This design was run with modified .lib files in place of the original ASAP7 PDK's. Gate delays, capacitances and power were changed (see the excerpt below), so these are not the results of the original ASAP7. The PDK's .lef, .gds and wire RC files are unchanged.

$ cat src/rtl/barker_pkg.sv
// Shared definitions for the 11-bit Barker transmitter and correlator.
// Holds the sequence length, the sequence itself, the transmitter state
// encoding, the command word layout and a helper that returns one frame bit.
package barker_pkg;

    localparam int          BARKER_LEN = 11;
    localparam logic [10:0] BARKER11   = 11'b11100010010;

    // Index of the first (most significant) bit sent in a frame.
    localparam logic [3:0]  IDX_MSB    = 4'(BARKER_LEN - 1);

    typedef enum logic [1:0] {
        ST_IDLE = 2'd0,
        ST_SEND = 2'd1,
        ST_GAP  = 2'd2,
        ST_DONE = 2'd3
    } state_e;

    // Command word as carried on cmd_tdata: [18:8] mask, [7:0] frame count.
    typedef struct packed {
        logic [10:0] mask;
        logic [7:0]  count;
    } cmd_t;

    // One transmitted bit: Barker bit at idx, optionally corrupted by mask.
    function automatic logic frame_bit(input logic [3:0] idx, input logic [10:0] mask);
        frame_bit = BARKER11[idx] ^ mask[idx];
    endfunction

endpackage

$ cat src/rtl/barker_frame_tx_if.sv
// Bus bundle for barker_frame_tx.
//   cmd_tdata/cmd_tvalid/cmd_tready : command stream (count + mask)
//   m_tdata/m_tvalid/m_tlast/m_tready : 1-bit serial frame stream
//   o_busy/o_done                   : status
// Modport master is the transmitter side; slave is the environment side.
interface barker_frame_tx_if;

    logic [18:0] cmd_tdata;
    logic        cmd_tvalid;
    logic        cmd_tready;
    logic        m_tdata;
    logic        m_tvalid;
    logic        m_tlast;
    logic        m_tready;
    logic        o_busy;
    logic        o_done;

    modport master (
        input  cmd_tdata,
        input  cmd_tvalid,
        output cmd_tready,
        output m_tdata,
        output m_tvalid,
        output m_tlast,
        input  m_tready,
        output o_busy,
        output o_done
    );

    modport slave (
        output cmd_tdata,
        output cmd_tvalid,
        input  cmd_tready,
        input  m_tdata,
        input  m_tvalid,
        input  m_tlast,
        output m_tready,
        input  o_busy,
        input  o_done
    );

endinterface

$ cat src/rtl/barker_frame_tx.sv
// Barker frame transmitter.
// Accepts a command (frame count N, XOR mask M) and serialises N copies of
// the 11-bit Barker sequence, MSB first, on a 1-bit stream with tlast on
// each frame's final bit. GAP_CYCLES idle cycles follow every frame except
// the last. o_done pulses once the last frame has been fully accepted.
// Ports:
//   i_clk   : clock, rising edge
//   i_rst_n : synchronous active-low reset
//   bus     : barker_frame_tx_if.master (command, stream and status signals)
module barker_frame_tx
    import barker_pkg::*;
#(
    parameter int unsigned GAP_CYCLES = 0
) (
    input  logic              i_clk,
    input  logic              i_rst_n,
    barker_frame_tx_if.master bus
);

    localparam logic [7:0] GAP_W = GAP_CYCLES[7:0];

    state_e      state_r,  state_s;
    logic [3:0]  idx_r,    idx_s;
    logic [8:0]  frames_r, frames_s;
    logic [7:0]  gap_r,    gap_s;
    logic [10:0] mask_r,   mask_s;

    logic        cmd_tready_r, cmd_tready_s;
    logic        m_tdata_r,    m_tdata_s;
    logic        m_tvalid_r,   m_tvalid_s;
    logic        m_tlast_r,    m_tlast_s;
    logic        busy_r,       busy_s;
    logic        done_r,       done_s;

    cmd_t        cmd_s;
    logic        beat_s;
    logic [8:0]  frames_left_s;

    // Next-state logic; outputs are derived from the next state so that the
    // registered outputs always describe the state being entered.
    always_comb begin
        state_s       = state_r;
        idx_s         = idx_r;
        frames_s      = frames_r;
        gap_s         = gap_r;
        mask_s        = mask_r;
        cmd_s         = cmd_t'(bus.cmd_tdata);
        beat_s        = m_tvalid_r && bus.m_tready;
        frames_left_s = frames_r - 9'd1;

        case (state_r)
            ST_IDLE: begin
                // cmd_tready_r gates acceptance, so nothing is taken in the
                // first cycle after reset, before cmd_tready is visible.
                if (bus.cmd_tvalid && cmd_tready_r) begin
                    mask_s   = cmd_s.mask;
                    frames_s = {1'b0, cmd_s.count};
                    idx_s    = IDX_MSB;
                    if (cmd_s.count == 8'd0) begin
                        state_s = ST_DONE;
                    end else begin
                        state_s = ST_SEND;
                    end
                end else begin
                    state_s = ST_IDLE;
                end
            end
            ST_SEND: begin
                if (beat_s) begin
                    if (idx_r != 4'd0) begin
                        idx_s = idx_r - 4'd1;
                    end else begin
                        frames_s = frames_left_s;
                        if (frames_left_s == 9'd0) begin
                            state_s = ST_DONE;
                        end else if (GAP_W != 8'd0) begin
                            state_s = ST_GAP;
                            gap_s   = GAP_W - 8'd1;
                        end else begin
                            idx_s = IDX_MSB;
                        end
                    end
                end else begin
                    state_s = ST_SEND;
                end
            end
            ST_GAP: begin
                if (gap_r == 8'd0) begin
                    state_s = ST_SEND;
                    idx_s   = IDX_MSB;
                end else begin
                    gap_s = gap_r - 8'd1;
                end
            end
            ST_DONE: begin
                state_s = ST_IDLE;
            end
            default: begin
                state_s = ST_IDLE;
            end
        endcase

        cmd_tready_s = (state_s == ST_IDLE);
        busy_s       = (state_s != ST_IDLE);
        done_s       = (state_s == ST_DONE);
        m_tvalid_s   = (state_s == ST_SEND);
        if (state_s == ST_SEND) begin
            m_tdata_s = frame_bit(idx_s, mask_s);
            m_tlast_s = (idx_s == 4'd0);
        end else begin
            m_tdata_s = 1'b0;
            m_tlast_s = 1'b0;
        end
    end

    // State, counters and registered outputs; reset aborts any frame at once.
    always_ff @(posedge i_clk) begin
        if (!i_rst_n) begin
            state_r      <= ST_IDLE;
            idx_r        <= 4'd0;
            frames_r     <= 9'd0;
            gap_r        <= 8'd0;
            mask_r       <= 11'd0;
            cmd_tready_r <= 1'b0;
            m_tdata_r    <= 1'b0;
            m_tvalid_r   <= 1'b0;
            m_tlast_r    <= 1'b0;
            busy_r       <= 1'b0;
            done_r       <= 1'b0;
        end else begin
            state_r      <= state_s;
            idx_r        <= idx_s;
            frames_r     <= frames_s;
            gap_r        <= gap_s;
            mask_r       <= mask_s;
            cmd_tready_r <= cmd_tready_s;
            m_tdata_r    <= m_tdata_s;
            m_tvalid_r   <= m_tvalid_s;
            m_tlast_r    <= m_tlast_s;
            busy_r       <= busy_s;
            done_r       <= done_s;
        end
    end

    assign bus.cmd_tready = cmd_tready_r;
    assign bus.m_tdata    = m_tdata_r;
    assign bus.m_tvalid   = m_tvalid_r;
    assign bus.m_tlast    = m_tlast_r;
    assign bus.o_busy     = busy_r;
    assign bus.o_done     = done_r;

endmodule

$ cat src/flat_wrapper.sv
// flat-port wrapper written by rule: the top's interface ports become plain ports
module barker_frame_tx_flat import barker_pkg::*;
#(
    parameter int unsigned GAP_CYCLES = 0
)
  (i_clk, i_rst_n, bus_cmd_tdata, bus_cmd_tvalid, bus_cmd_tready, bus_m_tdata, bus_m_tvalid, bus_m_tlast, bus_m_tready, bus_o_busy, bus_o_done);
  barker_frame_tx_if bus_i ();
  input  logic i_clk;
  input  logic i_rst_n;
  input wire logic [$bits(bus_i.cmd_tdata)-1:0] bus_cmd_tdata;
  input wire logic [$bits(bus_i.cmd_tvalid)-1:0] bus_cmd_tvalid;
  output wire logic [$bits(bus_i.cmd_tready)-1:0] bus_cmd_tready;
  output wire logic [$bits(bus_i.m_tdata)-1:0] bus_m_tdata;
  output wire logic [$bits(bus_i.m_tvalid)-1:0] bus_m_tvalid;
  output wire logic [$bits(bus_i.m_tlast)-1:0] bus_m_tlast;
  input wire logic [$bits(bus_i.m_tready)-1:0] bus_m_tready;
  output wire logic [$bits(bus_i.o_busy)-1:0] bus_o_busy;
  output wire logic [$bits(bus_i.o_done)-1:0] bus_o_done;
  assign bus_i.cmd_tdata = bus_cmd_tdata;
  assign bus_i.cmd_tvalid = bus_cmd_tvalid;
  assign bus_cmd_tready = bus_i.cmd_tready;
  assign bus_m_tdata = bus_i.m_tdata;
  assign bus_m_tvalid = bus_i.m_tvalid;
  assign bus_m_tlast = bus_i.m_tlast;
  assign bus_i.m_tready = bus_m_tready;
  assign bus_o_busy = bus_i.o_busy;
  assign bus_o_done = bus_i.o_done;
  barker_frame_tx #(.GAP_CYCLES(GAP_CYCLES)) u_core (.i_clk(i_clk), .i_rst_n(i_rst_n), .bus(bus_i));
endmodule
$ cat config.mk
export PLATFORM = asap7
export DESIGN_NAME = barker_frame_tx_flat
export DESIGN_NICKNAME = d
export VERILOG_FILES = /design/src/rtl/barker_pkg.sv /design/src/rtl/barker_frame_tx_if.sv /design/src/rtl/barker_frame_tx.sv /design/src/flat_wrapper.sv
export SDC_FILE = /design/constraint.sdc
export NUM_CORES = 1
export LEC_CHECK = 0
export BUFFER_PORTS_ARGS = -buffer_cell BUFx2_ASAP7_75t_R
export CAP_MARGIN = 20
export CELL_PAD_IN_SITES_DETAIL_PLACEMENT = 1
export CELL_PAD_IN_SITES_GLOBAL_PLACEMENT = 2
export CORE_ASPECT_RATIO = 1.5
export CORE_MARGIN = 0.75
export CORE_UTILIZATION = 35
export CORNER = TC
export DETAILED_ROUTE_END_ITERATION = 7
export PLACE_DENSITY = 0.86
export SLEW_MARGIN = 30
export SYNTH_ARGS = -nofsm -noshare
export SYNTH_HDL_FRONTEND = slang
export SYNTH_SLANG_ARGS = --single-unit
export TC_NLDM_LIB_FILES = /design/modified/asap7sc7p5t_AO_RVT_TT_nldm_211120.lib /design/modified/asap7sc7p5t_INVBUF_RVT_TT_nldm_220122.lib /design/modified/asap7sc7p5t_OA_RVT_TT_nldm_211120.lib /design/modified/asap7sc7p5t_SIMPLE_RVT_TT_nldm_211120.lib /design/modified/asap7sc7p5t_SEQ_RVT_TT_nldm_220123.lib
$ cat constraint.sdc
# times in ps, capacitances in fF
create_clock -name i_clk -period 390 [get_ports i_clk]
set_input_delay 78 -clock i_clk [delete_from_list [all_inputs] [get_ports i_clk]]
set_output_delay 78 -clock i_clk [all_outputs]
set_load 2 [all_outputs]
$ cat asap7_excerpts/config.mk
# Some lines of asap7/config.mk
# A value set with ?= is a default, which the design's own settings replace.
export DONT_USE_CELLS          = *x1p*_ASAP7* *xp*_ASAP7*
export DONT_USE_CELLS          += SDF* ICG*
export MIN_ROUTING_LAYER       ?= M2
export MIN_CLK_ROUTING_LAYER   ?= M4
export MAX_ROUTING_LAYER       ?= M7
$ cat asap7_excerpts/tech.lef
# Some lines of asap7/lef/asap7_tech_1x_201209.lef
LAYER M2
  TYPE ROUTING ;
  DIRECTION HORIZONTAL ;
  WIDTH 0.018 ;
  PITCH 0.045 0.036 ;
END M2
LAYER M3
  TYPE ROUTING ;
  DIRECTION VERTICAL ;
  PITCH 0.036 ;
  WIDTH 0.018 ;
END M3
LAYER M4
  TYPE ROUTING ;
  DIRECTION HORIZONTAL ;
  PITCH 0.048 ;
  WIDTH 0.024 ;
END M4
LAYER M5
  TYPE ROUTING ;
  DIRECTION VERTICAL ;
  PITCH 0.048 ;
  WIDTH 0.024 ;
END M5
LAYER M6
  TYPE ROUTING ;
  DIRECTION HORIZONTAL ;
  PITCH 0.064 ;
  WIDTH 0.032 ;
END M6
LAYER M7
  TYPE ROUTING ;
  DIRECTION VERTICAL ;
  PITCH 0.064 ;
  WIDTH 0.032 ;
  TYPE ROUTING ;
  DIRECTION VERTICAL ;
END M7
# Some lines of asap7/lef/asap7sc7p5t_28_R_1x_220121a.lef
SITE asap7sc7p5t
  CLASS CORE ;
  SIZE 0.054 BY 0.270 ;
END asap7sc7p5t
$ cat asap7_excerpts/setRC.tcl
# Some lines of asap7/setRC.tcl
# kohm/um and fF/um, for estimates until the routed wires are extracted.
set_layer_rc -layer M2 -resistance 4.62311E-02 -capacitance 1.84542E-01
set_layer_rc -layer M3 -resistance 3.63251E-02 -capacitance 1.53955E-01
set_layer_rc -layer M4 -resistance 2.03083E-02 -capacitance 1.89434E-01
set_layer_rc -layer M5 -resistance 1.93005E-02 -capacitance 1.71593E-01
set_layer_rc -layer M6 -resistance 1.18619E-02 -capacitance 1.76146E-01
set_layer_rc -layer M7 -resistance 1.25311E-02 -capacitance 1.47030E-01
set_wire_rc -signal -resistance 3.23151E-02 -capacitance 1.73323E-01
set_wire_rc -clock -resistance 5.13971E-02 -capacitance 1.44549E-01
$ cat asap7_excerpts/modified/cells.lib
/* modified .lib (not the original values) */
/* An excerpt, not the whole library; the values are the modified ones that the flow read. Cells:
   for some kinds of gate, the type with the most total area after synthesis of run 1. Some cells of
   the worst setup path after synthesis of run 1 are included. Delay tables are given for some arcs
   of that path, cut to the rows and columns near its slews and loads. Of an arc's conditions, only
   those that set its delay on the path are kept. The other tables are samples, cut to their first
   index points. Units and nominal conditions, the same in each file, are given once. Everything
   else is left out. */
/* /design/modified/asap7sc7p5t_AO_RVT_TT_nldm_211120.lib (modified) */
library (asap7sc7p5t_AO_RVT_TT_nldm_211120) {
  delay_model : table_lookup;
  capacitive_load_unit (1,ff);
  leakage_power_unit : "1pW";
  time_unit : "1ps";
  voltage_unit : "1V";
  nom_voltage : 0.7;
  lu_table_template (delay_template_7x7_x1) {
    variable_1 : input_net_transition;
    variable_2 : total_output_net_capacitance;
  }
  power_lut_template (power_template_7x7_x1) {
    variable_1 : input_transition_time;
    variable_2 : total_output_net_capacitance;
  }
  cell (AO21x1_ASAP7_75t_R) {
    area : 0.08748;
    leakage_power () {
      value : 122.546;
    }
    pin (Y) {
      direction : output;
      function : "(A1 * A2) + (B)";
      internal_power () {
        related_pin : "B";
        when : "(!A1 * !A2)";
        rise_power (power_template_7x7_x1) {
          index_1 ("5, 10");
          index_2 ("0.72, 1.44, 2.88");
          values ( \
            "0.0970291, 0.100921, 0.104107", \
            "0.0930355, 0.0967075, 0.100011" \
          );
        }
      }
    }
    pin (A1) {
      direction : input;
      capacitance : 0.528224;
      rise_capacitance : 0.528224;
      fall_capacitance : 0.520105;
    }
    pin (A2) {
      direction : input;
      capacitance : 0.541519;
      rise_capacitance : 0.541519;
      fall_capacitance : 0.541129;
    }
    pin (B) {
      direction : input;
      capacitance : 0.5422;
      rise_capacitance : 0.536284;
      fall_capacitance : 0.5422;
    }
  }
  cell (AO221x1_ASAP7_75t_R) {
    area : 0.1458;
    pin (Y) {
      direction : output;
      function : "(A1 * A2) + (B1 * B2) + (C)";
      timing () {
        related_pin : "B1";
        timing_sense : positive_unate;
        timing_type : combinational;
        when : "(A1 * !A2 * B2 * !C)";
        cell_rise (delay_template_7x7_x1) {
          index_1 ("10, 20, 40");
          index_2 ("0.72, 1.44");
          values ( \
            "27.6612, 31.8931", \
            "31.2627, 35.4784", \
            "37.6174, 41.915" \
          );
        }
      }
    }
    pin (A1) {
      direction : input;
      capacitance : 0.448314;
      rise_capacitance : 0.441675;
      fall_capacitance : 0.448314;
    }
    pin (A2) {
      direction : input;
      capacitance : 0.415726;
      rise_capacitance : 0.413622;
      fall_capacitance : 0.415726;
    }
    pin (B1) {
      direction : input;
      capacitance : 0.491944;
      rise_capacitance : 0.491763;
      fall_capacitance : 0.491944;
    }
    pin (B2) {
      direction : input;
      capacitance : 0.460706;
      rise_capacitance : 0.460706;
      fall_capacitance : 0.455435;
    }
    pin (C) {
      direction : input;
      capacitance : 0.457575;
      rise_capacitance : 0.451489;
      fall_capacitance : 0.457575;
    }
  }
}
/* /design/modified/asap7sc7p5t_INVBUF_RVT_TT_nldm_220122.lib (modified) */
library (asap7sc7p5t_INVBUF_RVT_TT_nldm_211120) {
  lu_table_template (delay_template_7x7_x1) {
    variable_1 : input_net_transition;
    variable_2 : total_output_net_capacitance;
  }
  cell (BUFx2_ASAP7_75t_R) {
    area : 0.0729;
    leakage_power () {
      value : 215.553;
    }
    pin (Y) {
      direction : output;
      function : "A";
      timing () {
        related_pin : "A";
        timing_sense : positive_unate;
        timing_type : combinational;
        cell_rise (delay_template_7x7_x1) {
          index_1 ("5, 10");
          index_2 ("1.44, 2.88, 5.76");
          values ( \
            "16.7963, 20.0848, 26.0107", \
            "18.5594, 21.7788, 27.8133" \
          );
        }
      }
    }
    pin (A) {
      direction : input;
      capacitance : 0.544965;
      rise_capacitance : 0.544965;
      fall_capacitance : 0.544915;
    }
  }
  cell (INVx1_ASAP7_75t_R) {
    area : 0.04374;
    leakage_power () {
      value : 92.5974;
    }
    pin (Y) {
      direction : output;
      function : "!A";
      timing () {
        related_pin : "A";
        timing_sense : negative_unate;
        timing_type : combinational;
        cell_rise (delay_template_7x7_x1) {
          index_1 ("5, 10, 20");
          index_2 ("0.72, 1.44");
          values ( \
            "9.4628, 13.4825", \
            "11.9181, 15.9138", \
            "15.8827, 20.918" \
          );
        }
      }
    }
    pin (A) {
      direction : input;
      capacitance : 0.743914;
      rise_capacitance : 0.743914;
      fall_capacitance : 0.743576;
    }
  }
}
/* /design/modified/asap7sc7p5t_OA_RVT_TT_nldm_211120.lib (modified) */
library (asap7sc7p5t_OA_RVT_TT_nldm_211120) {
  lu_table_template (delay_template_7x7_x1) {
    variable_1 : input_net_transition;
    variable_2 : total_output_net_capacitance;
  }
  cell (OA21x2_ASAP7_75t_R) {
    area : 0.10206;
    leakage_power () {
      value : 316.523;
    }
    pin (Y) {
      direction : output;
      function : "(A1 * B) + (A2 * B)";
      timing () {
        related_pin : "A2";
        timing_sense : positive_unate;
        timing_type : combinational;
        cell_rise (delay_template_7x7_x1) {
          index_1 ("20, 40");
          index_2 ("2.88, 5.76, 11.52");
          values ( \
            "41.456, 50.6055, 67.5868", \
            "49.2712, 58.4886, 75.4433" \
          );
        }
      }
    }
    pin (A1) {
      direction : input;
      capacitance : 0.582418;
      rise_capacitance : 0.574502;
      fall_capacitance : 0.582418;
    }
    pin (A2) {
      direction : input;
      capacitance : 0.614136;
      rise_capacitance : 0.61312;
      fall_capacitance : 0.614136;
    }
    pin (B) {
      direction : input;
      capacitance : 0.601287;
      rise_capacitance : 0.601287;
      fall_capacitance : 0.593367;
    }
  }
  cell (OA31x2_ASAP7_75t_R) {
    area : 0.2187;
    pin (Y) {
      direction : output;
      function : "(A1 * B1) + (A2 * B1) + (A3 * B1)";
      timing () {
        related_pin : "B1";
        timing_sense : positive_unate;
        timing_type : combinational;
        when : "(A1 * !A2 * !A3)";
        cell_rise (delay_template_7x7_x1) {
          index_1 ("10, 20");
          index_2 ("1.44, 2.88");
          values ( \
            "42.1494, 47.9376", \
            "45.5599, 51.3511" \
          );
        }
      }
    }
    pin (A1) {
      direction : input;
      capacitance : 0.925844;
      rise_capacitance : 0.908841;
      fall_capacitance : 0.925844;
    }
    pin (A2) {
      direction : input;
      capacitance : 0.930633;
      rise_capacitance : 0.915333;
      fall_capacitance : 0.930633;
    }
    pin (A3) {
      direction : input;
      capacitance : 1.11682;
      rise_capacitance : 1.11682;
      fall_capacitance : 1.11528;
    }
    pin (B1) {
      direction : input;
      capacitance : 0.52689;
      rise_capacitance : 0.52689;
      fall_capacitance : 0.518751;
    }
  }
}
/* /design/modified/asap7sc7p5t_SIMPLE_RVT_TT_nldm_211120.lib (modified) */
library (asap7sc7p5t_SIMPLE_RVT_TT_nldm_211120) {
  lu_table_template (delay_template_7x7_x1) {
    variable_1 : input_net_transition;
    variable_2 : total_output_net_capacitance;
  }
  power_lut_template (power_template_7x7_x1) {
    variable_1 : input_transition_time;
    variable_2 : total_output_net_capacitance;
  }
  cell (AND2x2_ASAP7_75t_R) {
    area : 0.08748;
    leakage_power () {
      value : 214.194;
    }
    pin (Y) {
      direction : output;
      function : "(A * B)";
      internal_power () {
        related_pin : "B";
        rise_power (power_template_7x7_x1) {
          index_1 ("5, 10");
          index_2 ("1.44, 2.88");
          values ( \
            "0.129572, 0.135438", \
            "0.127069, 0.132871" \
          );
        }
      }
    }
    pin (A) {
      direction : input;
      capacitance : 0.63799;
      rise_capacitance : 0.63799;
      fall_capacitance : 0.620536;
    }
    pin (B) {
      direction : input;
      capacitance : 0.694745;
      rise_capacitance : 0.694353;
      fall_capacitance : 0.694745;
    }
  }
  cell (AND4x2_ASAP7_75t_R) {
    area : 0.11664;
    pin (Y) {
      direction : output;
      function : "(A * B * C * D)";
      timing () {
        related_pin : "B";
        timing_sense : positive_unate;
        timing_type : combinational;
        cell_rise (delay_template_7x7_x1) {
          index_1 ("40, 80");
          index_2 ("2.88, 5.76");
          values ( \
            "62.1271, 72.1702", \
            "72.2086, 82.5639" \
          );
        }
      }
    }
    pin (A) {
      direction : input;
      capacitance : 0.784215;
      rise_capacitance : 0.782937;
      fall_capacitance : 0.784215;
    }
    pin (B) {
      direction : input;
      capacitance : 0.727525;
      rise_capacitance : 0.727525;
      fall_capacitance : 0.713093;
    }
    pin (C) {
      direction : input;
      capacitance : 0.724262;
      rise_capacitance : 0.724262;
      fall_capacitance : 0.708093;
    }
    pin (D) {
      direction : input;
      capacitance : 0.746877;
      rise_capacitance : 0.746877;
      fall_capacitance : 0.730129;
    }
  }
  cell (NAND2x1_ASAP7_75t_R) {
    area : 0.08748;
    leakage_power () {
      value : 119.519;
    }
    pin (Y) {
      direction : output;
      function : "(!A) + (!B)";
      timing () {
        related_pin : "A";
        timing_sense : negative_unate;
        timing_type : combinational;
        cell_rise (delay_template_7x7_x1) {
          index_1 ("5, 10");
          index_2 ("0.72, 1.44");
          values ( \
            "9.02808, 11.6069", \
            "10.5205, 13.184" \
          );
        }
      }
    }
    pin (A) {
      direction : input;
      capacitance : 1.15851;
      rise_capacitance : 1.15851;
      fall_capacitance : 1.11615;
    }
    pin (B) {
      direction : input;
      capacitance : 1.15869;
      rise_capacitance : 1.15695;
      fall_capacitance : 1.15869;
    }
  }
  cell (NOR2x1_ASAP7_75t_R) {
    area : 0.08748;
    leakage_power () {
      value : 88.6278;
    }
    pin (Y) {
      direction : output;
      function : "(!A * !B)";
      timing () {
        related_pin : "A";
        timing_sense : negative_unate;
        timing_type : combinational;
        cell_rise (delay_template_7x7_x1) {
          index_1 ("5, 10, 20");
          index_2 ("0.72, 1.44, 2.88");
          values ( \
            "15.8584, 20.6524, 30.0966", \
            "18.4276, 23.2594, 32.7527", \
            "22.5068, 27.8833, 37.4275" \
          );
        }
      }
    }
    pin (A) {
      direction : input;
      capacitance : 1.11151;
      rise_capacitance : 1.06975;
      fall_capacitance : 1.11151;
    }
    pin (B) {
      direction : input;
      capacitance : 1.12907;
      rise_capacitance : 1.12907;
      fall_capacitance : 1.12633;
    }
  }
  cell (OR3x1_ASAP7_75t_R) {
    area : 0.08748;
    leakage_power () {
      value : 131.386;
    }
    pin (Y) {
      direction : output;
      function : "(A) + (B) + (C)";
      timing () {
        related_pin : "A";
        timing_sense : positive_unate;
        timing_type : combinational;
        cell_rise (delay_template_7x7_x1) {
          index_1 ("5, 10, 20");
          index_2 ("0.72, 1.44, 2.88");
          values ( \
            "11.7081, 14.4012, 19.519", \
            "13.1828, 15.8707, 20.9966", \
            "15.7128, 18.4072, 23.5388" \
          );
        }
      }
    }
    pin (A) {
      direction : input;
      capacitance : 0.768962;
      rise_capacitance : 0.768962;
      fall_capacitance : 0.766236;
    }
    pin (B) {
      direction : input;
      capacitance : 0.718981;
      rise_capacitance : 0.704266;
      fall_capacitance : 0.718981;
    }
    pin (C) {
      direction : input;
      capacitance : 0.719352;
      rise_capacitance : 0.703265;
      fall_capacitance : 0.719352;
    }
  }
  cell (XNOR2x2_ASAP7_75t_R) {
    area : 0.16038;
    leakage_power () {
      value : 335.883;
    }
    pin (Y) {
      direction : output;
      function : "(A * B) + (!A * !B)";
      timing () {
        related_pin : "A";
        timing_sense : positive_unate;
        timing_type : combinational;
        when : "B";
        cell_rise (delay_template_7x7_x1) {
          index_1 ("5, 10");
          index_2 ("1.44, 2.88, 5.76");
          values ( \
            "20.78, 24.287, 30.3094", \
            "21.8756, 25.3821, 31.4058" \
          );
        }
      }
    }
    pin (A) {
      direction : input;
      capacitance : 1.2839;
      rise_capacitance : 1.27828;
      fall_capacitance : 1.2839;
    }
    pin (B) {
      direction : input;
      capacitance : 1.24126;
      rise_capacitance : 1.24126;
      fall_capacitance : 1.10322;
    }
  }
}
/* /design/modified/asap7sc7p5t_SEQ_RVT_TT_nldm_220123.lib (modified) */
library (asap7sc7p5t_SEQ_RVT_TT_nldm_220123) {
  lu_table_template (delay_template_7x7) {
    variable_1 : input_net_transition;
    variable_2 : total_output_net_capacitance;
  }
  power_lut_template (passive_power_template_7x1) {
    variable_1 : input_transition_time;
  }
  cell (DFFHQNx1_ASAP7_75t_R) {
    area : 0.2916;
    leakage_power () {
      value : 296.361;
    }
    pin (QN) {
      direction : output;
      function : "IQN";
      timing () {
        related_pin : "CLK";
        timing_sense : non_unate;
        timing_type : rising_edge;
        cell_rise (delay_template_7x7) {
          index_1 ("5, 10, 20");
          index_2 ("2.88, 5.76");
          values ( \
            "56.7102, 69.3524", \
            "58.3564, 70.9969", \
            "61.4523, 74.0938" \
          );
        }
      }
    }
    pin (CLK) {
      direction : input;
      capacitance : 0.52221;
      rise_capacitance : 0.521914;
      fall_capacitance : 0.52221;
      internal_power () {
        when : "(!D * !QN)";
        fall_power (passive_power_template_7x1) {
          index_1 ("5, 10");
          values ( \
            "0.648436, 0.644558" \
          );
        }
      }
    }
    pin (D) {
      direction : input;
      capacitance : 0.614704;
      rise_capacitance : 0.614704;
      fall_capacitance : 0.611277;
    }
    ff (IQN,IQNN) {
      clocked_on : "CLK";
      next_state : "!D";
    }
  }
}
# results with the modified .lib
## Word-level counts from Yosys, hierarchy flattened

Memories as Yosys holds them, arrays and structs flattened.
Index checks and enable logic that the tools add are counted.

| operators by class | value |
|---|---|
| divide/modulo/power cells | 0 |
| multiply operators | 0 |
| bitwise logic cells | 2 |
| mux-type cells | 22 |
| add/subtract/negate cells | 3 |
| reduce and logical (&&, ||, !) cells | 14 |
| magnitude comparators | 1 |
| shift-type cells | 0 |
| eq/ne operators | 8 |

Operators by type and width:

| operator | count |
|---|---|
| $mux 9 | 3 |
| $mux 11 | 2 |
| $mux 4 | 5 |
| $pmux 9 s2 | 1 |
| $logic_not 8->1 | 2 |
| $mux 2 | 6 |
| $pmux 4 s3 | 1 |
| $logic_not 9->1 | 1 |
| $sub 9x1->9 const B | 1 |
| $pmux 2 s4 | 1 |
| $sub 8x1->8 const B | 1 |
| $eq 2x2->1 const B | 3 |
| $lt 4x5->1 const B | 1 |
| $bmux 1 s4 | 1 |
| $eq 2x1->1 const B | 2 |
| $logic_not 2->1 | 2 |
| $logic_not 4->1 | 1 |
| $ne 2x1->1 const B | 2 |
| $reduce_and 2->1 | 2 |
| $reduce_and 4->1 | 1 |
| $reduce_bool 2->1 | 2 |
| $reduce_bool 4->1 | 1 |
| $sub 4x1->4 const B | 1 |
| $logic_and 1x1->1 | 2 |
| other kinds (4) | 5 |

| storage, ports and cells | value |
|---|---|
| ROM bits | 16 |
| register bits | 40 |
| output and inout bits | 6 |
| memories | 1 |
| RAM bits | 0 |
| bits in latches | 0 |
| bits of input ports | 23 |

Memory list:

| memory | words | width | read ports | clocked after memory_dff | write ports | line | source |
|---|---|---|---|---|---|---|---|
| (name not given) | 16 | 1 | 1 | 0 | 0 | barker_pkg.sv:27 | `frame_bit = BARKER11[idx] ^ mask[idx];` |

## Depth between registers and ports, before layout

Gate-level depths: netlist of run 1.

| logic depth | value |
|---|---|
| depth in word-level cells | 9 |
| mapped depth | 10 |
| depth with buffers taken out | 9 |

## Worst setup path before layout of run 1

OpenSTA, ideal clock, no wires.

| timing | value |
|---|---|
| path type | reg2reg |
| start point | register u_core.gap_r[1] |
| end point | register u_core.m_tdata_r (netlist: u_core.bus.m_tdata) |
| data required time | 370.9 ps |
| period minus slack after synthesis | 410.8 ps |
| library setup time | 19.1 ps |
| setup slack | -20.8 ps |
| arrival time | 391.8 ps |
| stages on the path, launching flop included | 9 |
| path buffers | 0 |
| cells stage by stage | DFFHQNx1 -> AND4x2 -> AO211x2 -> OA211x2 -> OA21x2 -> OA21x2 -> AO221x1 -> OA31x2 -> AO22x2 |

| on the way | value |
|---|---|
| cells in the longest elaborated chain, start to end | 6 |

Ends and longest elaborated chain:

| element | line | source |
|---|---|---|
| start: declaration | barker_frame_tx.sv:25 | `logic [7:0] gap_r, gap_s;` |
| start signal: assignment | barker_frame_tx.sv:134 | `gap_r <= gap_s;` |
| $logic_not 8->1 * | barker_frame_tx.sv:88 | `if (gap_r == 8'd0) begin` |
| $mux 4 | barker_frame_tx.sv:88 |  |
| $pmux 4 s3 | barker_frame_tx.sv:51 | `case (state_r)` |
| $mem_v2 16x1 / $bmux 1 s4 (equally long branches) | -- |  |
| $mux 1 (implied by the code) | barker_pkg.sv:27 |  |
| $xor 1x1->1 | barker_pkg.sv:27 |  |
| end signal: assignment | barker_frame_tx.sv:137 | `m_tdata_r <= m_tdata_s;` |
| end: declaration | barker_frame_tx.sv:29 | `logic m_tdata_r, m_tdata_s;` |

Mark *: on every way between the ends. The rest lies on a longest branch, timed or not. The select of a mux whose other input is x is not followed.
A chain may end at the register's enable or synchronous reset.

## Worst setup path in the final report of run 1

| timing | value |
|---|---|
| start point | register u_core.gap_r[7] |
| end point | register u_core.m_tdata_r (netlist: u_core.bus.m_tdata) |

Same word-level chain as after synthesis.

## The excerpt's cells in the synthesized netlist of run 1

Instances and area:

| cell | count | area of all instances (um^2) |
|---|---|---|
| DFFHQNx1 | 40 | 11.664 |
| AND2x2 | 24 | 2.100 |
| AO21x1 | 23 | 2.012 |
| NAND2x1 | 19 | 1.662 |
| OA21x2 | 16 | 1.633 |
| NOR2x1 | 18 | 1.575 |
| INVx1 | 16 | 0.700 |
| XNOR2x2 | 4 | 0.642 |
| BUFx2 | 7 | 0.510 |
| OR3x1 | 5 | 0.437 |
| AND4x2 | 2 | 0.233 |
| OA31x2 | 1 | 0.219 |
| AO221x1 | 1 | 0.146 |
| types not in the excerpt (25) | 73 | 8.821 |
| total | 249 | 32.353 |

## Worst setup path after synthesis of run 1, arc by arc

OpenSTA, ideal clock, no wires.

| launch | value |
|---|---|
| path type | reg2reg |
| launch clock arrival | 0.0 ps |

Arcs:

| cell | pins | edge in and out | slew at the input (ps) | fanout | load capacitance (fF) | arc delay (ps) | output arrival (ps) |
|---|---|---|---|---|---|---|---|
| DFFHQNx1 | CLK->QN | rise->rise | 0.0 | 4 | 3.83 | 59.2 | 59.2 |
| AND4x2 | B->Y | rise->rise | 42.7 | 5 | 3.54 | 65.1 | 124.3 |
| AO211x2 | A1->Y | rise->rise | 35.1 | 2 | 1.20 | 40.4 | 164.8 |
| OA211x2 | C->Y | rise->rise | 14.1 | 4 | 3.07 | 48.5 | 213.3 |
| OA21x2 | A2->Y | rise->rise | 30.8 | 5 | 3.92 | 49.0 | 262.2 |
| OA21x2 | B->Y | rise->rise | 33.2 | 1 | 0.49 | 36.7 | 298.9 |
| AO221x1 | B1->Y | rise->rise | 14.4 | 1 | 0.53 | 28.1 | 327.1 |
| OA31x2 | B1->Y | rise->rise | 13.6 | 1 | 0.56 | 39.8 | 366.9 |
| AO22x2 | B2->Y | rise->rise | 14.2 | 1 | 0.61 | 24.9 | 391.8 |

| at the end point | value |
|---|---|
| arrival time | 391.8 ps |
| data required time | 370.9 ps |
| setup slack | -20.8 ps |

# results with the modified .lib
==> flow_summary.json, run 1 <==
{
  "m4_usage_pct": 1.32,
  "cp_top_family": "compound AO/OA/AOI/OAI gates",
  "place_area_um2": 39.8,
  "fp.dieArea_um2": 124,
  "cts_sinks": 40,
  "status": "finished, violations left",
  "cp-end-kind": "flop",
  "max_cap_viol_count": 0,
  "rr_worst_depth": 9,
  "finalClockSkew_ps": 3.31,
  "ant_nets": 0,
  "cts_inserted_buffers": 5,
  "finalCriticalPeriod_ps": 395,
  "most-common-layout-cells": "BUFx3, DFFHQNx1, BUFx2",
  "initial_core_util_pct": 35.6,
  "nets": 342,
  "reg2reg_to": "u_core.bus.m_tdata",
  "post_drt_via_cell_ratio": 6.01,
  "power.total_uw": 298,
  "rows": 43,
  "cts_tree": "done",
  "cts_htree_levels": 2,
  "worstSkewPairLatency_ps": 56,
  "synth_area_um2": 32.4,
  "use_m2_pct": 12.6,
  "grt_max_degree": 24,
  "route.detailed.drc": 0,
  "slew_headroom_pct": 75.2,
  "final_common_cell": "BUFx3",
  "gp_congestion": 0.601,
  "drive_gt1_share_pct": 46.7,
  "final-hold-violation-count": 0,
  "criticalPathCategory": "reg2reg",
  "clk_pin_slew_ps": 24,
  "worstMarginPinSlew_ps": 79.4,
  "wl_per_cell_um": 1.68,
  "synthesis.nets": 272,
  "netlist_instances": 249,
  "p_leak_uw": 0.0575,
  "cts_buffer_depth": 2,
  "finalInstanceArea_um2": 40.7,
  "rsz0062_at_grt": "true",
  "grtUsageTotal_pct": 7.14,
  "fin_crit_sh_pct": 101,
  "synth.distinct_cells": 38,
  "critPathMaxFanout": 4,
  "whs_path_depth": 2,
  "dp_hpwl_um": 558,
  "power.density_mw_per_mm2": 7310,
  "critPathBufInv": 1,
  "diodes": 0,
  "syn-mean-instance-area_um2": 0.130,
  "grtUsagem3_pct": 17.0,
  "numPortBuffers": 28,
  "hp-class": "in2reg",
  "rrSetupSlack_ps": -5,
  "drv_slew": 0,
  "dr.pass1.iters": 4,
  "grt_pass1_wl_um": 1130,
  "min_from": "i_rst_n",
  "die_y_um": 13.3,
  "dp_cells": 395,
  "slowest_stage": "DFFHQNx1",
  "synth-seq-cells": 40,
  "overflow": 0,
  "setup_violations": 1,
  "coreArea_um2": 90.9,
  "final_cells": 405,
  "critPathArrivalTime_ps": 441,
  "cts_root_buf": "BUFx4",
  "required_ps": 435,
  "start_kind": "flop",
  "grt_pass1_vias": 2589,
  "violations": "negative setup slack",
  "synthToLayoutAreaGrowth_pct": 25.8,
  "hold_path_end": "u_core.state_r[0]",
  "die_w_um": 9.35,
  "grt_busiest_layer": "M3",
  "ioPinCount": 29,
  "synth_warnings": 1,
  "ir_drop_uv": 2210,
  "finalWorstSetupSlack_ps": -5.16,
  "r2r_start": "u_core.gap_r[7]",
  "seq_area_frac_synth_pct": 36.1,
  "fmax_mhz": 2530,
  "first_iter_violations": 52,
  "crit_chain": "AND4x2 > AO211x2 > OA211x2 > OA21x2 > BUFx3 > AND3x1 > OR2x2 > OA31x2 > AO22x2",
  "num_vias": 2434,
  "slowest_delay_ps": 58,
  "finalWirelength_um": 679
}
[Yosys cell counts, drive strengths merged]
master	number	area, um^2
OA211	5	0.583
NAND2	19	1.66
NAND3	1	0.160
AOI211	4	0.700
NOR3	3	0.481
AND5	5	0.758
DFFHQN	40	11.7
BUF	11	0.948
OAI22	2	0.292
INV	18	0.831
AOI21	10	1.17
AO211	1	0.233
AND2	24	2.10
AND3	18	1.69
OR5	2	0.233
XOR2	3	0.481
AO221	1	0.146
AO21	23	2.01
AO22	2	0.277
OR4	1	0.102
OA21	16	1.63
AND4	5	0.539
OA22	2	0.292
OR3	5	0.437
OA31	1	0.219
NOR2	18	1.57
OR2	3	0.262
XNOR2	4	0.642
OAI21	2	0.233
[worst max-delay path by stage]
| stage | endpoint | slack [ps] | start | cells after the start |
|---|---|---|---|---|
| 2_1_floorplan | u_core.bus.m_tdata | -19 | u_core.gap_r[1] | 8 |
| 3_3_place_gp | u_core.bus.m_tdata | -6 | u_core.gap_r[1] | 9 |
| 3_5_place_dp | u_core.bus.m_tdata | -12 | u_core.gap_r[6] | 9 |
| 4_1_cts | u_core.bus.m_tdata | -8 | u_core.gap_r[0] | 9 |
| 5_1_grt | u_core.bus.m_tdata | -14 | u_core.gap_r[6] | 9 |
| 6_report | u_core.bus.m_tdata | -5 | u_core.gap_r[7] | 9 |
[sequential cells by signal, summed over array words and instances (netlist names)]
name / count
u_core.mask_r: 11
u_core.frames_r: 9
u_core.gap_r: 8
u_core.idx_r: 4
u_core.state_r: 2
u_core.bus.cmd_tready: 1
u_core.bus.m_tdata: 1
u_core.bus.m_tlast: 1
u_core.bus.m_tvalid: 1
u_core.bus.o_busy: 1
u_core.bus.o_done: 1
[where the power goes]
| group | internal, uW | switching [uW] | leakage, uW |
|---|---|---|---|
| clock network | 27.0 | 41.3 | 0.00114 |
| registers | 147 | 4.25 | 0.0115 |
| logic | 37.2 | 40.6 | 0.0448 |
[what timing repair did]
| item | 4_1_cts | 5_1_grt |
|---|---|---|
| gates resized for setup | 1 | 0 |
| setup buffers | 0 | 3 |
| setup endpoints to repair | 2 | 3 |
| pin swaps | 6 | 4 |
| hold buffers | 0 | 0 |
[metrics by stage]
| step | setup TNS [ps] | utilization (%) | hold slack, ps | setup slack, ps |
|---|---|---|---|---|
| 2_1_floorplan | -19.1 | - | 49.5 | -19.1 |
| 3_3_place_gp | -6.21 | 43.8 | 51.5 | -6.21 |
| 3_5_place_dp | -12.0 | 43.8 | 53.5 | -12.0 |
| 4_1_cts | -8.23 | 44.5 | 51.3 | -8.23 |
| 5_1_grt | -14.4 | 44.8 | 51.7 | -14.4 |
| 6_report | -5.16 | 44.8 | 52.2 | -5.16 |
[logic make-up (layout without fill, tap and decap cells)]
logic type | Yosys count | count (layout) | synth area share (%)
simple gates | 104 | 104 | 30.9
compound gates | 69 | 69 | 24.1
flops | 40 | 40 | 36.1
buf+inv | 29 | 99 | 5.50
xor+xnor | 7 | 7 | 3.47
[per-layer routing]
layer,routed length (um),share of wire [%],up-vias
M1,-,-,1004
M6,0,0,0
M5,33,4.9,0
M3,388,57,74
M4,25,3.7,33
M7,0,0,-
M2,232,34,1323
[final cells by class]
cell class                      count  area, um^2
Clock inverter                      1      0.0583
Timing Repair Buffer               74        6.12
Multi-Input combinational cell    180        18.9
Sequential cell                    40        11.7
Clock buffer                        6       0.583
Tap cell                           86        2.51
Inverter                           18       0.831
Fill cell                         633        50.2
Note: power is estimated with default switching activity, not from simulation.
==> run 2: changes to the inputs <==
--- a/config.mk
+++ b/config.mk
@@ -15,6 +15,7 @@
 export CORNER = TC
 export DETAILED_ROUTE_END_ITERATION = 7
 export PLACE_DENSITY = 0.86
+export SETUP_SLACK_MARGIN = 15.0
 export SLEW_MARGIN = 30
 export SYNTH_ARGS = -nofsm -noshare
 export SYNTH_HDL_FRONTEND = slang
# results with the modified .lib
==> flow_summary.json, run 2 (synthesis gave the netlist of run 1 again) <==
{
  "status": "finished, final reports clean",
  "p_int_uw": 215,
  "criticalPathCategory": "reg2reg",
  "finalCriticalPeriod_ps": 387,
  "nFillCells": 604,
  "hp-class": "in2reg",
  "rr_worst_depth": 8,
  "drive_gt1_share_pct": 47.5,
  "combPwrFrac_pct": 26.1,
  "power.density_mw_per_mm2": 7300,
  "fin_crit_sh_pct": 99.3,
  "p_leak_uw": 0.0599,
  "crit_path_frequent_cell": "OA21x2",
  "worstMarginPinSlew_ps": 82.9,
  "dr.pass1.iters": 2,
  "num_vias": 2409,
  "cts_tree": "done",
  "initial_core_util_pct": 35.6,
  "final_common_cell": "BUFx3",
  "min_from": "i_rst_n",
  "post_drt_via_cell_ratio": 5.88,
  "p_sw_uw": 87.2,
  "setup_violations": 0,
  "nets": 346,
  "grtUsageTotal_pct": 6.98,
  "most-common-layout-cells": "BUFx3, DFFHQNx1, BUFx2",
  "ioPinCount": 29,
  "ant_nets": 0,
  "rrSetupSlack_ps": 3,
  "final-hold-violation-count": 0,
  "drv_slew": 0,
  "critPathBufInv": 0,
  "wl_m3_um": 375,
  "power.total_uw": 302,
  "p_clk_share_pct": 23.8,
  "clk_pin_slew_ps": 25,
  "die_y_um": 13.3,
  "crit_chain": "AND4x2 > AO211x2 > OA211x2 > OA21x2 > OA21x2 > AO221x1 > OA31x2 > AO22x2",
  "cts_sinks": 40,
  "numPortBuffers": 28,
  "finalWirelength_um": 664,
  "die_w_um": 9.35,
  "diodes": 0,
  "final_util_pct": 45.5,
  "dp_hpwl_um": 540,
  "start_kind": "flop",
  "hold_path_end": "u_core.state_r[0]",
  "largest_reg_flops": 11,
  "grt_pass1_vias": 2427,
  "wl_m4_um": 27,
  "gp_congestion": 0.583,
  "rows": 43,
  "rsz0062_at_grt": "true",
  "grt_max_degree": 24,
  "whs_path_depth": 2,
  "cts_buffer_depth": 2,
  "reg2reg_to": "u_core.bus.m_tdata",
  "coreArea_um2": 90.9,
  "slowest_delay_ps": 56,
  "critPathArrivalTime_ps": 432,
  "r2r_start": "u_core.gap_r[7]",
  "cp_top_family": "compound AO/OA/AOI/OAI gates",
  "cts_hold_buf": 0,
  "largest_register": "u_core.mask_r",
  "grt_pass1_wl_um": 1100,
  "synthToLayoutAreaGrowth_pct": 27.8,
  "fp.dieArea_um2": 124,
  "switching_share_pct": 28.9,
  "cts_root_buf": "BUFx4",
  "slowest_stage": "DFFHQNx1",
  "cts_inserted_buffers": 5,
  "max_cap_viol_count": 0,
  "required_ps": 435,
  "power_frac_seq_pct": 50.2,
  "ir_drop_uv": 1920,
  "wl_m2_um": 240,
  "cts_htree_levels": 2,
  "overflow": 0,
  "route.detailed.drc": 0,
  "finalClockSkew_ps": 3.66,
  "worstSkewPairLatency_ps": 56,
  "critPathMaxFanout": 5,
  "cp-end-kind": "flop",
  "slew_headroom_pct": 74.1,
  "first_iter_violations": 40,
  "fmax_mhz": 2580,
  "wl_per_cell_um": 1.62,
  "reg_top3": "u_core.mask_r (11), u_core.frames_r (9), u_core.gap_r (8)"
}
==> run 2: what timing repair did <==
action                                  4_1_cts  5_1_grt
hold endpoints to repair                      0        0
cloned                                        0        0
endpoints found under the setup margin        1        4
setup buffers                                 3        1
gates resized for setup                       0        1
pin swaps                                     7        2
==> run 2: area by class of cell <==
| cell class | count | area (um^2) | area share, % |
|---|---|---|---|
| clock inverters | 2 | 0.117 | 0.282 |
| repair buffers | 78 | 6.65 | 16.1 |
| multi-input cells | 180 | 18.9 | 45.8 |
| flip-flops and latches | 40 | 11.7 | 28.2 |
| inverters | 18 | 0.831 | 2.01 |
| well taps | 86 | 2.51 | 6.07 |
| clock buffers | 6 | 0.627 | 1.52 |
==> run 2: through the flow <==
stage          setup slack [ps]  hold WS [ps]  std cells  area (um^2)  setup TNS [ps]
2_1_floorplan             -19.1          49.5        249         32.5           -19.1
3_3_place_gp               2.11          50.4        398         40.2               0
3_5_place_dp              -3.86          53.0        398         40.2           -3.86
4_1_cts                   -3.34          53.3        409         41.2           -3.34
5_1_grt                   -6.56          53.8        410         41.3           -6.56
6_report                   2.55          54.1        410         41.3               0
==> run 2: worst max-delay path by stage <==
stage                         start                 end  slack (ps)  cells past startpoint
global placement    u_core.gap_r[1]  u_core.bus.m_tdata           2                      8
floorplan           u_core.gap_r[1]  u_core.bus.m_tdata         -19                      8
finish              u_core.gap_r[7]  u_core.bus.m_tdata           3                      8
global route        u_core.gap_r[5]  u_core.bus.m_tdata          -7                      8
CTS                 u_core.gap_r[7]  u_core.bus.m_tdata          -3                      8
detailed placement  u_core.gap_r[2]  u_core.bus.m_tdata          -4                      8
==> run 2: power by group through the flow <==
stage               Combinational, uW  Sequential [uW]  Clock [uW]
global placement                 77.7              157           0
finish                           78.7              151        71.8
CTS                              78.3              151        72.8
global route                     82.6              152        75.9
detailed placement               78.1              157           0
floorplan                        57.4              157           0
==> run 2: layer usage <==
layer	global-route usage (%)	up-vias	share of wire, %
M5	2.62	0	3.2
M3	16.5	70	56
M4	1.48	22	4.1
M6	0	0	0
M1	-	1013	-
M2	12.8	1304	36
M7	0	-	0
==> run 3: changes to the inputs <==
--- a/config.mk
+++ b/config.mk
@@ -15,9 +15,9 @@
 export CORNER = TC
 export DETAILED_ROUTE_END_ITERATION = 7
 export PLACE_DENSITY = 0.86
-export SETUP_SLACK_MARGIN = 15.0
 export SLEW_MARGIN = 30
 export SYNTH_ARGS = -nofsm -noshare
 export SYNTH_HDL_FRONTEND = slang
 export SYNTH_SLANG_ARGS = --single-unit
 export TC_NLDM_LIB_FILES = /design/modified/asap7sc7p5t_AO_RVT_TT_nldm_211120.lib /design/modified/asap7sc7p5t_INVBUF_RVT_TT_nldm_220122.lib /design/modified/asap7sc7p5t_OA_RVT_TT_nldm_211120.lib /design/modified/asap7sc7p5t_SIMPLE_RVT_TT_nldm_211120.lib /design/modified/asap7sc7p5t_SEQ_RVT_TT_nldm_220123.lib
+export TNS_END_PERCENT = 5
# results with the modified .lib
==> flow_summary.json, run 3 (synthesis gave the netlist of run 1 again) <==
{
  "fin_crit_sh_pct": 99.0,
  "fmax_mhz": 2590,
  "numPortBuffers": 28,
  "drive_gt1_share_pct": 48.0,
  "drv_slew": 0,
  "cts_tree": "done",
  "hp-class": "in2reg",
  "die_y_um": 13.3,
  "nets": 349,
  "power_frac_seq_pct": 49.0,
  "ioPinCount": 29,
  "p_sw_uw": 89.5,
  "slew_headroom_pct": 74.5,
  "ir_drop_uv": 2900,
  "grtUsagem3_pct": 16.8,
  "rows": 43,
  "setup_tns_ps": 0,
  "post_drt_via_cell_ratio": 5.86,
  "rr_worst_depth": 9,
  "dp_hpwl_um": 553,
  "gp_congestion": 0.587,
  "cts_root_buf": "BUFx4",
  "final-hold-violation-count": 0,
  "first_iter_violations": 14,
  "p_int_uw": 219,
  "diodes": 0,
  "worstSkewPairLatency_ps": 56,
  "dr.pass1.iters": 4,
  "cts_inserted_buffers": 5,
  "rrSetupSlack_ps": 4,
  "p_clk_share_pct": 25.3,
  "hold_path_end": "u_core.state_r[0]",
  "finalWirelength_um": 679,
  "final_common_cell": "BUFx3",
  "most-common-layout-cells": "BUFx3, DFFHQNx1, BUFx2",
  "cts_sinks": 40,
  "use_m2_pct": 13.1,
  "cts_htree_levels": 2,
  "criticalPathCategory": "reg2reg",
  "required_ps": 437,
  "grt_pass1_wl_um": 1120,
  "start_kind": "flop",
  "route.detailed.drc": 0,
  "combPwrFrac_pct": 25.7,
  "rsz0062_at_grt": "true",
  "power.total_uw": 309,
  "nFillCells": 629,
  "fp.dieArea_um2": 124,
  "m4_usage_pct": 1.74,
  "finalCriticalPeriod_ps": 386,
  "grt_busiest_layer": "M3",
  "status": "finished, final reports clean",
  "wl_per_cell_um": 1.64,
  "r2r_start": "u_core.gap_r[5]",
  "worstMarginPinSlew_ps": 81.5,
  "grtUsageTotal_pct": 7.09,
  "final_util_pct": 45.8,
  "setup_violations": 0,
  "grt_max_degree": 24,
  "min_from": "i_rst_n",
  "reg_top3": "u_core.mask_r (11), u_core.frames_r (9), u_core.gap_r (8)",
  "initial_core_util_pct": 35.6,
  "whs_path_depth": 2,
  "cp-end-kind": "flop",
  "ant_nets": 0,
  "coreArea_um2": 90.9,
  "switching_share_pct": 29.0,
  "critPathArrivalTime_ps": 433,
  "p_leak_uw": 0.0604,
  "power.density_mw_per_mm2": 7400,
  "finalClockSkew_ps": 3.42,
  "cts_buffer_depth": 2,
  "max_cap_viol_count": 0,
  "largest_reg_flops": 11,
  "clk_pin_slew_ps": 25,
  "grt_pass1_vias": 2511,
  "num_vias": 2420,
  "synthToLayoutAreaGrowth_pct": 28.8,
  "critPathMaxFanout": 4,
  "reg2reg_to": "u_core.bus.m_tdata",
  "overflow": 0,
  "largest_register": "u_core.mask_r",
  "die_w_um": 9.35
}
run 3: cell count changes in the layout (fill, tap and decap cells not counted), sizes merged:
cell / delta
BUF: +4
INV: -1
run 3: critical path, cell delays in order, from the launching register on:
cell and delay (ps):
DFFHQNx1 55, AND4x2 53, AO211x2 38, OA211x2 49, OA21x2 49, BUFx6f 23
AND3x1 32, OR2x2 19, OA31x2 34, AO22x2 24
run 3: worst max path at each step:
stage / startpoint / end / slack [ps] / depth (start not counted)
floorplan: u_core.gap_r[1] / u_core.bus.m_tdata / -19 / 8
global placement: u_core.gap_r[1] / u_core.bus.m_tdata / 0.1 / 9
detailed placement: u_core.frames_r[8] / u_core.bus.m_tdata / -6 / 8
CTS: u_core.gap_r[0] / u_core.bus.m_tdata / 0.6 / 9
global route: u_core.gap_r[0] / u_core.bus.m_tdata / -3 / 9
finish: u_core.gap_r[5] / u_core.bus.m_tdata / 4 / 9
run 3: what timing repair did:
action,4_1_cts,5_1_grt
hold buffers,0,0
gates resized for setup,0,2
setup buffers,2,3
endpoints found under the setup margin,1,1
pin swaps,3,5
run 3: power groups by stage:
stage	logic, uW	registers [uW]	clock network, uW
floorplan	56.9	157	0
global placement	77.5	157	0
detailed placement	78.2	157	0
CTS	79.1	151	79.0
global route	82.8	152	82.9
finish	79.2	151	78.1
run 3: final cells by class:
type	instances	area, um^2	area share, %
Timing Repair Buffer	81	6.79	16.3
Multi-Input combinational cell	180	19.0	45.7
Tap cell	86	2.51	6.02
Clock inverter	1	0.0729	0.175
Clock buffer	7	0.744	1.78
Sequential cell	40	11.7	28.0
Inverter	18	0.831	1.99
run 3: through the flow:
| step | cell area, um^2 | worst slack (ps) | instances | hold slack [ps] |
|---|---|---|---|---|
| after detailed placement | 40.3 | -6.02 | 400 | 65.2 |
| after global placement | 40.3 | 0.143 | 400 | 64.4 |
| after floorplan | 32.4 | -19.1 | 249 | 49.5 |
| final | 41.7 | 3.99 | 413 | 54.0 |
| after CTS | 41.3 | 0.649 | 410 | 52.6 |
| after global routing | 41.7 | -3.38 | 413 | 51.5 |
run 3: routing by layer:
metal | wire length, um | part of all wire, % | up-vias
M1 | - | - | 1018
M2 | 239 | 35 | 1323
M3 | 392 | 58 | 51
M4 | 21 | 3.1 | 28
M5 | 26 | 3.8 | 0
M6 | 0 | 0 | 0
M7 | 0 | 0 | -
